[src/rtl/fc_pkg.sv]
// Shared types and fixed-point helpers for the fully-connected layer sequencer.
// Q8.8 operands; the accumulator carries Q16.16 products until the final shift.
package fc_pkg;

    localparam int FRAC_BITS = 8;
    // Working width for the shift/saturate step; the accumulator must fit within it.
    localparam int SAT_W = 64;

    typedef enum logic [2:0] {
        ST_IDLE,
        ST_MAC,
        ST_BIAS,
        ST_WRITE,
        ST_DONE
    } state_t;

    // Drops the extra fraction bits (arithmetic shift, rounds toward -inf) and
    // clamps to the signed range of a 'width'-bit word.
    function automatic logic signed [SAT_W-1:0] saturate_round(
        input logic signed [SAT_W-1:0] acc,
        input int unsigned             width
    );
        logic signed [SAT_W-1:0] shifted;
        logic signed [SAT_W-1:0] max_v;
        logic signed [SAT_W-1:0] min_v;
        shifted = acc >>> FRAC_BITS;
        max_v   = (SAT_W'(1) << (width - 1)) - SAT_W'(1);
        min_v   = ~max_v;
        if (shifted > max_v) begin
            return max_v;
        end
        if (shifted < min_v) begin
            return min_v;
        end
        return shifted;
    endfunction

endpackage

[src/rtl/fc_mac.sv]
// Multiply-accumulate datapath for one output neuron: Q8.8 x Q8.8 products and a
// Q8.8 bias are summed at Q16.16, then shifted, saturated and optionally ReLU-clamped.
module fc_mac
    import fc_pkg::*;
#(
    parameter int SIZE  = 16,
    parameter int IN_SZ = 2,
    parameter int RELU  = 0
) (
    input  logic                   clk,
    input  logic                   rst_n,
    input  logic                   i_clear,
    input  logic                   i_mac_en,
    input  logic                   i_bias_en,
    input  logic signed [SIZE-1:0] i_act,
    input  logic signed [SIZE-1:0] i_weight,
    output logic        [SIZE-1:0] o_result
);

    // Sized so IN_SZ full-scale products plus one bias can never wrap.
    localparam int ACC_W = 2 * SIZE + $clog2(IN_SZ + 1);

    logic signed [ACC_W-1:0]  r_acc;
    logic signed [2*SIZE-1:0] w_prod;
    logic signed [SAT_W-1:0]  w_sat;
    logic signed [SIZE-1:0]   w_res;

    assign w_prod = i_act * i_weight;

    // NOTE: state updates use non-blocking assignments so every flop samples pre-edge values.
    always_ff @(posedge clk or negedge rst_n) begin
        if (!rst_n) begin
            r_acc <= '0;
        end else if (i_clear) begin
            r_acc <= '0;
        end else if (i_mac_en) begin
            r_acc <= r_acc + ACC_W'(w_prod);
        end else if (i_bias_en) begin
            r_acc <= r_acc + (ACC_W'(i_weight) <<< FRAC_BITS);
        end
    end

    assign w_sat    = saturate_round(SAT_W'(r_acc), SIZE);
    assign w_res    = SIZE'(w_sat);
    assign o_result = ((RELU != 0) && w_res[SIZE-1]) ? '0 : w_res;

endmodule

[src/rtl/fc_mac_sequencer.sv]
// Walks a row-major weight/bias stream through one fully-connected layer and
// emits one write per output neuron, followed by a single-cycle done pulse.
module fc_mac_sequencer
    import fc_pkg::*;
#(
    parameter int SIZE   = 16,
    parameter int IN_SZ  = 2,
    parameter int OUT_SZ = 2,
    parameter int RELU   = 0
) (
    input  logic                    clk,
    input  logic                    rst_n,
    input  logic                    start,
    input  logic [IN_SZ*SIZE-1:0]   in_values,
    input  logic                    w_valid,
    input  logic [SIZE-1:0]         w_data,
    output logic                    w_ready,
    output logic                    load_en,
    output logic [SIZE-1:0]         load_value,
    output logic [SIZE-1:0]         load_address,
    output logic                    busy,
    output logic                    done
);

    localparam int I_W = (IN_SZ > 1) ? $clog2(IN_SZ) : 1;
    localparam int J_W = (OUT_SZ > 1) ? $clog2(OUT_SZ) : 1;
    localparam logic [I_W-1:0] I_LAST = I_W'(IN_SZ - 1);
    localparam logic [J_W-1:0] J_LAST = J_W'(OUT_SZ - 1);

    state_t          r_state;
    state_t          w_state_next;
    logic [I_W-1:0]  r_i;
    logic [J_W-1:0]  r_j;
    logic [SIZE-1:0] r_snap [IN_SZ];
    logic [SIZE-1:0] r_last_value;
    logic [SIZE-1:0] r_last_addr;
    logic            w_clear;
    logic            w_mac_en;
    logic            w_bias_en;
    logic [SIZE-1:0] w_result;
    logic [SIZE-1:0] w_addr;

    always_ff @(posedge clk or negedge rst_n) begin
        if (!rst_n) begin
            r_state <= ST_IDLE;
        end else begin
            r_state <= w_state_next;
        end
    end

    // NOTE: every output gets a default before the case so no path infers a latch.
    always_comb begin
        w_state_next = r_state;
        w_clear      = 1'b0;
        w_mac_en     = 1'b0;
        w_bias_en    = 1'b0;
        w_ready      = 1'b0;
        load_en      = 1'b0;
        busy         = 1'b1;
        done         = 1'b0;
        case (r_state)
            ST_IDLE: begin
                busy = 1'b0;
                if (start) begin
                    w_clear      = 1'b1;
                    w_state_next = ST_MAC;
                end
            end
            ST_MAC: begin
                w_ready = 1'b1;
                if (w_valid) begin
                    w_mac_en = 1'b1;
                    if (r_i == I_LAST) begin
                        w_state_next = ST_BIAS;
                    end
                end
            end
            ST_BIAS: begin
                w_ready = 1'b1;
                if (w_valid) begin
                    w_bias_en    = 1'b1;
                    w_state_next = ST_WRITE;
                end
            end
            ST_WRITE: begin
                load_en      = 1'b1;
                w_clear      = 1'b1;
                w_state_next = (r_j == J_LAST) ? ST_DONE : ST_MAC;
            end
            ST_DONE: begin
                done         = 1'b1;
                w_state_next = ST_IDLE;
            end
            default: begin
                w_state_next = ST_IDLE;
            end
        endcase
    end

    always_ff @(posedge clk or negedge rst_n) begin
        if (!rst_n) begin
            r_i          <= '0;
            r_j          <= '0;
            r_last_value <= '0;
            r_last_addr  <= '0;
            // NOTE: the snapshot is plain flops (not a RAM), so it is cleared on reset like any other register.
            for (int k = 0; k < IN_SZ; k++) begin
                r_snap[k] <= '0;
            end
        end else begin
            case (r_state)
                ST_IDLE: begin
                    if (start) begin
                        r_i <= '0;
                        r_j <= '0;
                        for (int k = 0; k < IN_SZ; k++) begin
                            r_snap[k] <= in_values[k*SIZE +: SIZE];
                        end
                    end
                end
                ST_MAC: begin
                    if (w_valid) begin
                        r_i <= (r_i == I_LAST) ? '0 : r_i + I_W'(1);
                    end
                end
                ST_WRITE: begin
                    r_last_value <= w_result;
                    r_last_addr  <= w_addr;
                    if (r_j != J_LAST) begin
                        r_j <= r_j + J_W'(1);
                        r_i <= '0;
                    end
                end
                default: begin
                end
            endcase
        end
    end

    assign w_addr = SIZE'(r_j);

    // Outputs show the live result during WRITE and hold the last write otherwise.
    assign load_value   = (r_state == ST_WRITE) ? w_result : r_last_value;
    assign load_address = (r_state == ST_WRITE) ? w_addr   : r_last_addr;

    fc_mac #(
        .SIZE  (SIZE),
        .IN_SZ (IN_SZ),
        .RELU  (RELU)
    ) u_fc_mac (
        .clk       (clk),
        .rst_n     (rst_n),
        .i_clear   (w_clear),
        .i_mac_en  (w_mac_en),
        .i_bias_en (w_bias_en),
        .i_act     (r_snap[r_i]),
        .i_weight  (w_data),
        .o_result  (w_result)
    );

endmodule

[config.mk]
export PLATFORM = ihp-sg13g2
export DESIGN_NAME = fc_mac_sequencer
export DESIGN_NICKNAME = d
export VERILOG_FILES = /design/src/rtl/fc_pkg.sv /design/src/rtl/fc_mac.sv /design/src/rtl/fc_mac_sequencer.sv
export SDC_FILE = /design/constraint.sdc
export NUM_CORES = 1
export LEC_CHECK = 0
export ABC_CLOCK_PERIOD_IN_PS = 4000
export BUFFER_PORTS_ARGS = -buffer_cell sg13g2_buf_1
export CAP_MARGIN = 10
export CORE_UTILIZATION = 45
export CTS_BUF_LIST = sg13g2_buf_4 sg13g2_buf_8 sg13g2_buf_16
export DETAILED_ROUTE_END_ITERATION = 8
export PLACE_DENSITY_LB_ADDON = 0.25
export SLEW_MARGIN = 20
export SYNTH_ARGS = -nofsm -noshare
export SYNTH_HDL_FRONTEND = slang
export SYNTH_SLANG_ARGS = --single-unit
[constraint.sdc]
create_clock -name clk -period 4 [get_ports clk]
set_clock_uncertainty 0.15 [all_clocks]
set_input_delay 0.2 -clock clk [delete_from_list [all_inputs] [get_ports clk]]
set_output_delay 0.2 -clock clk [all_outputs]
set_load 0.005 [all_outputs]
---- After elaboration in Yosys (flattened, before gate mapping) ----
Index checks and enable logic that the tools add are counted.
word-level totals
  logic and storage cells ................. 72
  output and inout bits ................... 36
  flip-flop bits (word level) ............. 103
operators by class
  reductions and logical operators ........ 9
  add/sub/neg operators ................... 4
  muxes and demuxes ....................... 37
  equality and inequality tests ........... 9
  multipliers ............................. 1
  magnitude comparators ................... 3
  bitwise operators ....................... 1
operators by type and width
  operator                                                                            number
  16-bit 2-to-1 mux                                                                   9
  34-bit 2-to-1 mux                                                                   3
  34-bit by 24-bit adder with 34-bit output                                           1
  34-bit by 32-bit adder with 34-bit output                                           1
  16-bit by 16-bit multiplier with 32-bit output                                      1
  26-bit by 16-bit greater-than comparator with 1-bit output (second input constant)  1
  26-bit by 16-bit < comparator with 1-bit output (second input constant)             1
  1-bit 2-to-1 mux                                                                    16
  3-bit 2-to-1 mux                                                                    5
  3-bit case mux with 4 select lines                                                  1
  2-bit inequality test (second input constant)                                       5
  4-bit AND reduction                                                                 2
  3-bit by 2-bit equality test with 1-bit output (second input constant)              2
  3-bit nonzero test                                                                  2
  1-bit case mux with 2 select lines                                                  2
  2-bit AND reduction                                                                 2
  3-bit by 1-bit equality test with 1-bit output (second input constant)              1
  3-bit equality test (second input constant)                                         1
  3-bit zero test                                                                     1
  1-bit case mux with 3 select lines                                                  1
  1-bit adder (second input constant)                                                 2
  2-bit greater-or-equal comparator (second input constant)                           1
  1-bit NOT with 2-bit output                                                         1
  2-bit nonzero test                                                                  1
  2-bit OR reduction                                                                  1

---- Logic depth before layout (Yosys ltp) ----
Gate-level depths: netlist (run 1).
  word-level depth ........................ 8
  depth in mapped cells ................... 39
  mapped depth without buffers ............ 30

---- Hierarchy ----
From an unflattened synthesis (run 1), not the netlist that was laid out.
unflattened totals
  cell total of the unflattened synthesis .. 3384
  area total of the unflattened synthesis .. 39097.1 µm²
by module, submodules not included
  module            times used  seq. area each (µm²)  area each (µm²)  cells each
  fc_mac            1           1665.6                33849.9          3192
  fc_mac_sequencer  1           3380.2                5247.2           192

---- Worst setup path after synthesis (run 1) ----
OpenSTA, ideal clock, no wires.
  path type ............................... register to register
  start ................................... register r_i
  end ..................................... register u_fc_mac.r_acc[33]
  library setup time ...................... 128 ps
  data required time ...................... 3722 ps
  arrival time ............................ 4162 ps
  period minus slack after synthesis ...... 4440 ps
  cell stages (with the launch flop) ...... 37
  setup slack ............................. -440 ps
  buffers on the path ..................... 6
  path through ............................ dfrbpq_1 buf_16 mux2_1 buf_8 a221oi_1 or3_1 buf_2 a21o_1 buf_1 a221oi_1 nor4_1 xnor2_1 xnor2_1 xnor2_1 a221oi_1 o21ai_1 buf_4 a21oi_1 o21ai_1 a21oi_2 o21ai_1 a22oi_1 o21ai_1 a21o_2 a221oi_1 o21ai_1 a21o_1 a21oi_2 o21ai_1 a21oi_2 buf_8 o21ai_1 a221oi_1 a21oi_1 nand3b_1 xnor2_1 o21ai_1
on the way
  cells in the longest elaborated chain, start to end .. 8
RTL lines
  item                                                   line                     RTL
  from (decl)                                            fc_mac_sequencer.sv:32   logic [I_W-1:0] r_i;
  from (signal assigned)                                 fc_mac_sequencer.sv:123  r_i <= (r_i == I_LAST) ? '0 : r_i + I_W'(1);
  1-bit NOT with 2-bit output (not written as such)      fc_mac_sequencer.sv:156  .i_act (r_snap[r_i]),
  16-bit 2-to-1 mux (not written as such) (3 in series)  fc_mac_sequencer.sv:156
  16-bit by 16-bit multiplier with 32-bit output         fc_mac.sv:28             assign w_prod = i_act * i_weight;
  34-bit by 32-bit adder with 34-bit output              fc_mac.sv:37             r_acc <= r_acc + ACC_W'(w_prod);
  34-bit 2-to-1 mux                                      fc_mac.sv:36             end else if (i_mac_en) begin
  34-bit 2-to-1 mux                                      fc_mac.sv:34             end else if (i_clear) begin
  to (signal assigned)                                   fc_mac.sv:37
  to (signal assigned)                                   fc_mac.sv:39             r_acc <= r_acc + (ACC_W'(i_weight) <<< FRAC_BITS);
  to (decl)                                              fc_mac.sv:23             logic signed [ACC_W-1:0] r_acc;
No other way between the ends. The select of a mux whose other input is x is not followed.
A chain may end at the register's enable or synchronous reset.

---- Worst setup path in the final report (run 1) ----
  start ................................... register r_i
  end ..................................... register u_fc_mac.r_acc[32]
Same word-level chain as after synthesis.

==> results of run 1 <==
layer usage:
layer   vias up  GRT usage, %
Metal5        -             0
Metal3     1412          18.3
Metal1    13800             -
Metal4       14         0.852
Metal2    12300          33.0
metrics by stage:
step	instances	instance area (µm²)	hold slack, ns	utilization, %	worst slack, ns
6_report	4616	48500	0.0283	57.8	-1.07
5_1_grt	4616	48500	0.0221	57.8	-1.39
4_1_cts	4604	48200	0.00532	57.5	-0.966
3_5_place_dp	4500	46400	0.111	55.3	-1.06
3_3_place_gp	4500	46400	0.111	55.3	-0.849
2_1_floorplan	3441	38500	0.111	-	-0.274
registers in the layout, summed over array words and instances (netlist names):
| signal | flops |
|---|---|
| u_fc_mac.r_acc | 34 |
| r_snap | 32 |
| r_last_addr | 16 |
| r_last_value | 16 |
| r_state | 3 |
| r_i | 1 |
| r_j | 1 |
worst max path at each step:
stage                                     end  slack, ns  cells past startpoint
2_1_floorplan  u_fc_mac.r_acc[33]$_DFFE_PN0P_      -0.27                     36
3_3_place_gp   u_fc_mac.r_acc[33]$_DFFE_PN0P_      -0.85                     36
3_5_place_dp   u_fc_mac.r_acc[33]$_DFFE_PN0P_      -1.06                     36
4_1_cts        u_fc_mac.r_acc[33]$_DFFE_PN0P_      -0.97                     36
5_1_grt        u_fc_mac.r_acc[32]$_DFFE_PN0P_      -1.39                     38
6_report       u_fc_mac.r_acc[32]$_DFFE_PN0P_      -1.07                     38
logic make-up (layout without fill, tap and decap cells):
kind of cell	after synthesis	after routing
and+or+nand+nor	1303	1303
AOI/OAI and AO/OA	891	891
xor gates and xnor gates	607	607
buffers and inverters	475	1650
DFF	103	103
muxes	62	62
layout make-up:
class | count | area [µm²]
timing repair buffer | 1486 | 12000
multi-input combinational | 2863 | 29800
clock inverter | 15 | 81.6
fill | 5005 | 35400
sequential | 103 | 5050
inverter | 132 | 720
clock buffer | 17 | 771
cells in the mapped netlist:
master and number:
nand2_1 516, xnor2_1 471, o21ai_1 396, nor2_1 265, a21oi_1 261, buf_1 248, xor2_1 136, inv_1 132
and2_1 109, dfrbpq_1 103, a21o_1 85, nand3_1 84, a22oi_1 82, nand2b_1 70, a221oi_1 62, mux2_1 62
or2_1 60, buf_2 55, nor3_1 50, nor2b_1 45, nand4_1 36, or3_1 24, buf_4 22, buf_8 16
nand3b_1 12, and3_1 10, and4_1 9, nor4_1 8, a21oi_2 4, buf_16 2, nand2_2 2, or4_1 2
a21o_2 1, nor2_2 1
timing repair:
item                                    in CTS  in global routing
pin swaps                                   70                 89
endpoints found under the setup margin      19                 21
hold buffers                                28                  0
endpoints found under the hold margin       28                  0
resized for setup                           36                 43
cloned                                       0                  0
setup buffers                               46                 24
critical path, delay by kind of cell (launching register included):
| kind | cells | cell delay (ns) |
|---|---|---|
| flops | 1 | 0.24 |
| mux | 1 | 0.22 |
| xor+xnor | 4 | 0.54 |
| simple gates | 5 | 0.44 |
| buf+inv | 9 | 0.89 |
| compound gates | 19 | 2.43 |
==> run summary, run 1 <==
Mean post-synth cell area: 11.2 µm². After detailed routing, the average wire length per cell comes to 22.9 µm. After clock tree synthesis, the clock-pin slew on the worst setup and hold paths is 0.03 ns. The tree is rooted in a buf_16. The upper clock frequency limit was 197 MHz; the headroom to the max-slew limit was 73.1%.

The logic depth of the worst register-to-register path was 38. After synthesis, the largest area contributor takes up 17.8% of total cell area. The yosys synthesis warning count is 1. STA classifies the critical path endpoint as a register. The post-layout minimum cycle time is 5.07 ns, and the first-pass detailed-route iteration total is 8.

The length of routed Metal4 wiring was 9250 µm; the critical path's largest stage delay was 0.24 ns. The count of buffers from port buffering is 87. The area of the die is 107000 µm². The most used cell along the critical path is o21ai_1. Count of final hold-check violations: 0.

After Yosys synthesis, and, or, nand and nor cells account for 27.9% of the synthesized area. Data on the critical path arrives at its endpoint at 5.02 ns. At the end of the flow, the number of nets in the layout was 4655. In the layout the commonest cells are buf_1 (1280), nand2_1 (505), xnor2_1 (471), o21ai_1 (396), nor2_1 (256). In this run the worst path has a maximum fanout of 8. The final clock period utilization by the worst path is 127%, and the half-perimeter wire length after detailed placement is 89400 µm. The signed area change from the synthesized netlist to the final layout is 26.2%, and the row count is 76.

The path type of the worst min-delay path was input port to register. The number of global-route vias before repair is 25600. Setup repair after global routing could not meet its margin everywhere. Using the TritonRoute via totals, the vias-per-cell ratio works out to 5.97. The library cell used most frequently in the layout, excluding fill and tap cells, is buf_1. TritonCTS built the clock tree.

After synthesis, the share of cell area in mux cells is 2.93%. The aggregate routed wire length is 106000 µm. For hold timing, the worst endpoint is r_snap[15]$_DFFE_PN0P_. 88 I/O pins were placed. The total standard cell area after synthesis is 38400 µm², and the global-route usage over all layers is 12.7%. Across all register-to-register paths, the minimum setup slack is -1.07 ns. The number of antenna violations at the first check in global routing came out at 0.

The main combinational cell family by area after synthesis is simple AND/OR/NAND/NOR gates. Across the run, the number of max-cap violations was 0. Number of buffers created by CTS: 17.

The capture instance of the worst register-to-register path was u_fc_mac.r_acc[32]$_DFFE_PN0P_. The final worst-path setup slack came out at -1.07 ns. After synthesis the netlist holds a flip-flop and latch count of 103. The width of the chip is 327 µm. The repair_antennas step left the layout with diodes totalling 0. The detailed router put a total of 54800 µm of wire on Metal2. When the netlist entered floorplanning its net count stood at 3493. Total global routing overflow: 0. Effective utilization at floorplan: 45.8%. The H-tree was split into 4 levels. In the detailed route, the total length drawn on Metal3 is 41700 µm.

Of the cells placed in the final design, the portion with a size suffix greater than 1 is 5.63%. In this run the most critical hold path is launched from in_values[31]. Setup violations remaining at the end of the flow were counted as 18.

Entering global routing, the biggest net connects 17 pins. The tools report the post-detailed-route count of antenna-violating nets as 0. The tools report the clock latency on the worst-skew pair as 0.24 ns. The setup TNS after final layout came out at -12.03 ns.

The tools report the launching point of the worst reg2reg path as r_i$_DFFE_PN0P_. For the critical path required time, the log shows 3.95 ns. The highest layer touched by signal routing is Metal5. The detailed router placed 27500 vias in this run. The clock passes through at most 2 buffers. The worst setup path is launched from a register.

The largest individual stage delay along the critical path comes from the cell dfrbpq_2. The number of sinks driven by the clock tree was 103; the routability congestion estimate from global placement was 0.530. The vertical die dimension is 327 µm, and the actual transition at the worst max-transition pin is 0.675 ns.

The synthesized netlist devotes 23.2% of its cell area to compound gates. Final number of max-transition violations: 0. After detailed routing, the number of remaining DRC violations is 0. The critical path is of the register to register type. The global-route wire length before repair came out at 165000 µm. The number of distinct library cell variants in the gate-level netlist after synthesis was 34.

The max-fanout violation count is 1, and the DRC violation total after the first TritonRoute iteration is 2186. In the post-synthesis netlist, the biggest area contributors are xnor2_1 (18%), dfrbpq_1 (13%), nand2_1 (9.8%), o21ai_1 (9.4%), a21oi_1 (6.2%). The post-synthesis share of cell area spent on xor and xnor gates came out at 22.9%. The largest total area in the synthesized netlist belongs to xnor2_1. Tap insertion was completed with 0 tapcells. Summing the sequential cell areas from Yosys gives 13.1% of the chip area. Number of cells on the worst hold path: 2. The timing startpoint of the critical path is r_i$_DFFE_PN0P_.

The core region is 83800 µm². Synthesis handed over a netlist of 3441 instances. The flow ran to the end, but the final reports show violations. The checks that failed: fanout limit, setup timing.
Power of run 1 is not shown: default switching activity piles up to over one toggle a cycle in this logic, so the estimate is an artifact.
==> inputs of run 2 (changes only) <==
- ABC_AREA: unset -> 1
==> run 2 against run 1 <==
Routed wire length fell by 23%; global-route usage decreased by 1.5 points; critical endpoint is now u_fc_mac.r_acc[29]$_DFFE_PN0P_; synthesized area fell by 14%; the flow still finishes with violations (fanout limit, setup timing); sequential cell count unchanged.
==> run summary, run 2 <==
The buffer depth of the longest clock path came out at 2 (unchanged). The post-synthesis register bit count is 103 (unchanged), and the count of final setup violators is 15 (-3). The actual transition at the worst max-transition pin is 0.483 ns (-0.192 ns), and the max-fanout violation count is 1 (unchanged).

The critical path is of the register to register type. The critical path required time is 4.01 ns (+0.06 ns), and the mean post-synth cell area is 11.3 µm² (+0.91%). The global-route usage over all layers came out at 11.2% (-1.5 points).

The library cells used most frequently in the layout, excluding fill and tap cells, are buf_1 (793), nand2_1 (417), xor2_1 (318), xnor2_1 (291), nor2_1 (286). For the number of diodes added for antenna fixing, the log shows 0 (unchanged). For the effective utilization at floorplan, the log shows 45.6% (-0.23 points). Final clock period utilization by the worst path: 107% (-20 points).

The critical path's largest stage delay works out to 0.22 ns (-0.02 ns). The final reports fail on fanout limit, setup timing. The net count after synthesis is 2992 (-14%), and the number of top-level pins is 88 (unchanged). The dominant cell by count in the synthesized netlist is nand2_1. The Metal2 routed wirelength after detailed routing was 41800 µm (-24%); the total standard cell area after synthesis was 33100 µm² (-14%). The number of antenna violations at the first check in global routing was 0 (unchanged); the half-perimeter wire length after detailed placement was 67700 µm (-24%).

Yosys synthesis warning count: 1 (unchanged). The min-delay analysis places its worst path in the category input port to register. The number of sinks driven by the clock tree was 103 (unchanged); the net total in the final layout was 3819 (-18%). The post-layout minimum cycle time is 4.27 ns (-0.801 ns). The via density per instance was 5.48 (-8.1%); the signed area change from the synthesized netlist to the final layout was 23.3%. The most used cell along the critical path is nand2_2. The logs give 4.27 ns (-0.75 ns) for the data arrival time of the critical path and 1066 (-51%) for the DRC violation total after the first TritonRoute iteration.

In the synthesized netlist the dominant register cell turns out to be dfrbpq_1. The post-synthesis cell type with the largest combined area is dfrbpq_1. The aggregate routed wire length was 81800 µm (-23%).

The commonest non-fill, non-tap cell in the layout is buf_1. Setup repair after global routing could not meet its margin everywhere. The tools report the number of vias in the routed layout as 20700 (-25%). The total global routing overflow was 0 (unchanged); the count of final hold-check violations was 0 (unchanged).

The run gives 2940 (-15%) as the number of standard cells after synthesis. For the Metal3 routed wirelength, the log shows 36800 µm (-12%). The area share of the largest cell type after synthesis was 15.2% (-2.6 points); the vertical die dimension was 306 µm (-6.4%). The maximum fanout along the worst path is 7 (-1), and the row count is 71 (-6.6%). In this run the clock root is driven by a buf_8. The tools report the global-route wire length before repair as 127000 µm (-23%). The number of global-route vias before repair was 20200 (-21%). For the upper clock frequency limit, the log shows 234 MHz (+19%).

The number of flip-flops in the largest register was 34 (unchanged). The flow ran to the end, but the final reports show violations. For the setup TNS after final layout, the log shows -2.96 ns (+9.06 ns). The run gives 3140 µm (-66%) as the length of routed Metal4 wiring. The logs give 93800 µm² (-12%) for the area of the die and 37 (+8.8%) for the number of distinct library cell variants in the gate-level netlist after synthesis. The slowest cell on the critical path is xor2_1. The final worst-path setup slack is -0.266 ns (+0.801 ns). Largest register by flop count: u_fc_mac.r_acc. For the final number of max-transition violations, the log shows 0 (unchanged). The startpoint type of the worst setup path is a register. The routability congestion estimate from global placement is 0.546 (+3.2%). The post-detailed-route count of antenna-violating nets came out at 0 (unchanged). Number of buffers created by CTS: 17 (unchanged). Endpoint class of the critical path: a register.

The clock latency on the worst-skew pair is 0.30 ns (+0.06 ns), and the post-route DRC violation count is 0 (unchanged). The width of the chip was 306 µm (-6.4%). The count of buffers from port buffering works out to 87 (unchanged).

The clock transition time at the flip-flop clock pins of the worst setup and hold paths is 0.03 ns (about the same), and the proportion of synthesized chip area in sequential cells is 15.2% (+2.1 points). The core region area is 72700 µm² (-13%). The well tap count was 0 (unchanged); the headroom to the max-slew limit was 80.7% (+7.7 points).

The fraction of layout instances using a drive strength above 1 is 9.19% (+3.6 points). The run gives 17 (unchanged) as the pin count of the biggest net entering global routing. By area the synthesized netlist is led by dfrbpq_1 (15%), xor2_1 (14%), xnor2_1 (13%), nand2_1 (9.6%), nor2_1 (6.7%). In the final layout, the registers with the most flip-flops are u_fc_mac.r_acc x34, r_snap x32. The average wire per cell in the routed design is 21.7 µm (-5.5%). The number of max-capacitance violations reported came out at 0 (unchanged). Counting instances in the post-synthesis netlist gives the leading cell types as nand2_1 (439), xor2_1 (318), nor2_1 (304).

For the first-pass detailed-route iteration total, the log shows 5 (-3). The CTS H-tree depth was 4 (unchanged). TritonCTS built the clock tree.
[run 2: cell count changes after synthesis, moves of 54 or more]
| cell | change |
|---|---|
| buf_1 | -176 |
| xor2_1 | +182 |
| nor2b_1 | +66 |
| inv_1 | +104 |
| nand2_2 | +79 |
| nand2_1 | -77 |
| xnor2_1 | -180 |
| or2_1 | -54 |
| o21ai_1 | -258 |
| a21oi_1 | -54 |
| a22oi_1 | -61 |
| a221oi_1 | -61 |
[run 2: path summary, 6_finish.rpt]
check	slack, ns	start	endpoint	depth (start not counted)
worst max-delay path	-0.27	r_i$_DFFE_PN0P_	u_fc_mac.r_acc[29]$_DFFE_PN0P_	41
min in group asynchronous	0.04	rst_n	r_last_addr[7]$_DFF_PN0_	1
worst min-delay path	0.03	start	r_state[1]$_DFFE_PN0P_	4
max in group asynchronous	2.66	rst_n	r_last_value[4]$_DFF_PN0_	5
worst max register to register	-0.27	r_i$_DFFE_PN0P_	u_fc_mac.r_acc[29]$_DFFE_PN0P_	41
worst min register to register	0.12	r_last_addr[9]$_DFF_PN0_	r_last_addr[9]$_DFF_PN0_	1
[run 2: final cells by class]
type	instances	area (µm²)
fillers	4236	31800
multi-input cells	2448	25400
repair buffers	937	8070
flip-flops and latches	103	5050
inverters	260	1520
clock buffers	17	749
clock inverters	9	49.0
[run 2: worst max-delay path: cells and delay by family, from the launching register on]
kind,cells,cell delay (ns)
buf+inv,7,0.59
flops,1,0.19
simple gates,21,1.22
compound gates,2,0.18
xor+xnor,11,1.78
[run 2: metrics by stage]
stage | util, % | setup WS, ns | hold slack (ns) | cells | area, µm²
5_1_grt | 56.2 | -0.539 | 0.0227 | 3774 | 40800
2_1_floorplan | - | 0.319 | 0.113 | 2940 | 33100
3_3_place_gp | 52.4 | -0.105 | 0.112 | 3571 | 38000
3_5_place_dp | 52.4 | -0.187 | 0.113 | 3571 | 38000
6_report | 56.2 | -0.266 | 0.0323 | 3774 | 40800
4_1_cts | 55.3 | -0.120 | 0.0100 | 3720 | 40200
[run 2: kinds of logic after synthesis]
kind of cell	synth area share [%]
AO/OA/AOI/OAI	13.6
AND/OR/NAND/NOR	33.9
XOR/XNOR	26.7
flip-flops	15.2
buffers and inverters	8.83
multiplexers	1.75
[run 2: timing repair]
item	in CTS	in global routing
endpoints found under the setup margin	9	19
resized for setup	39	52
pin swaps	87	102
hold buffers	32	0
setup buffers	91	63
hold endpoints to repair	32	0
[run 2: layer usage]
| layer | vias to the layer above | track usage (%) | share of wire (%) |
|---|---|---|---|
| Metal1 | 11000 | - | - |
| Metal2 | 9205 | 26.6 | 51 |
| Metal3 | 514 | 18.6 | 45 |
| Metal4 | 2 | 0.195 | 3.8 |
| Metal5 | - | 0 | 0.015 |
Power of run 2 is left out for the same reason.
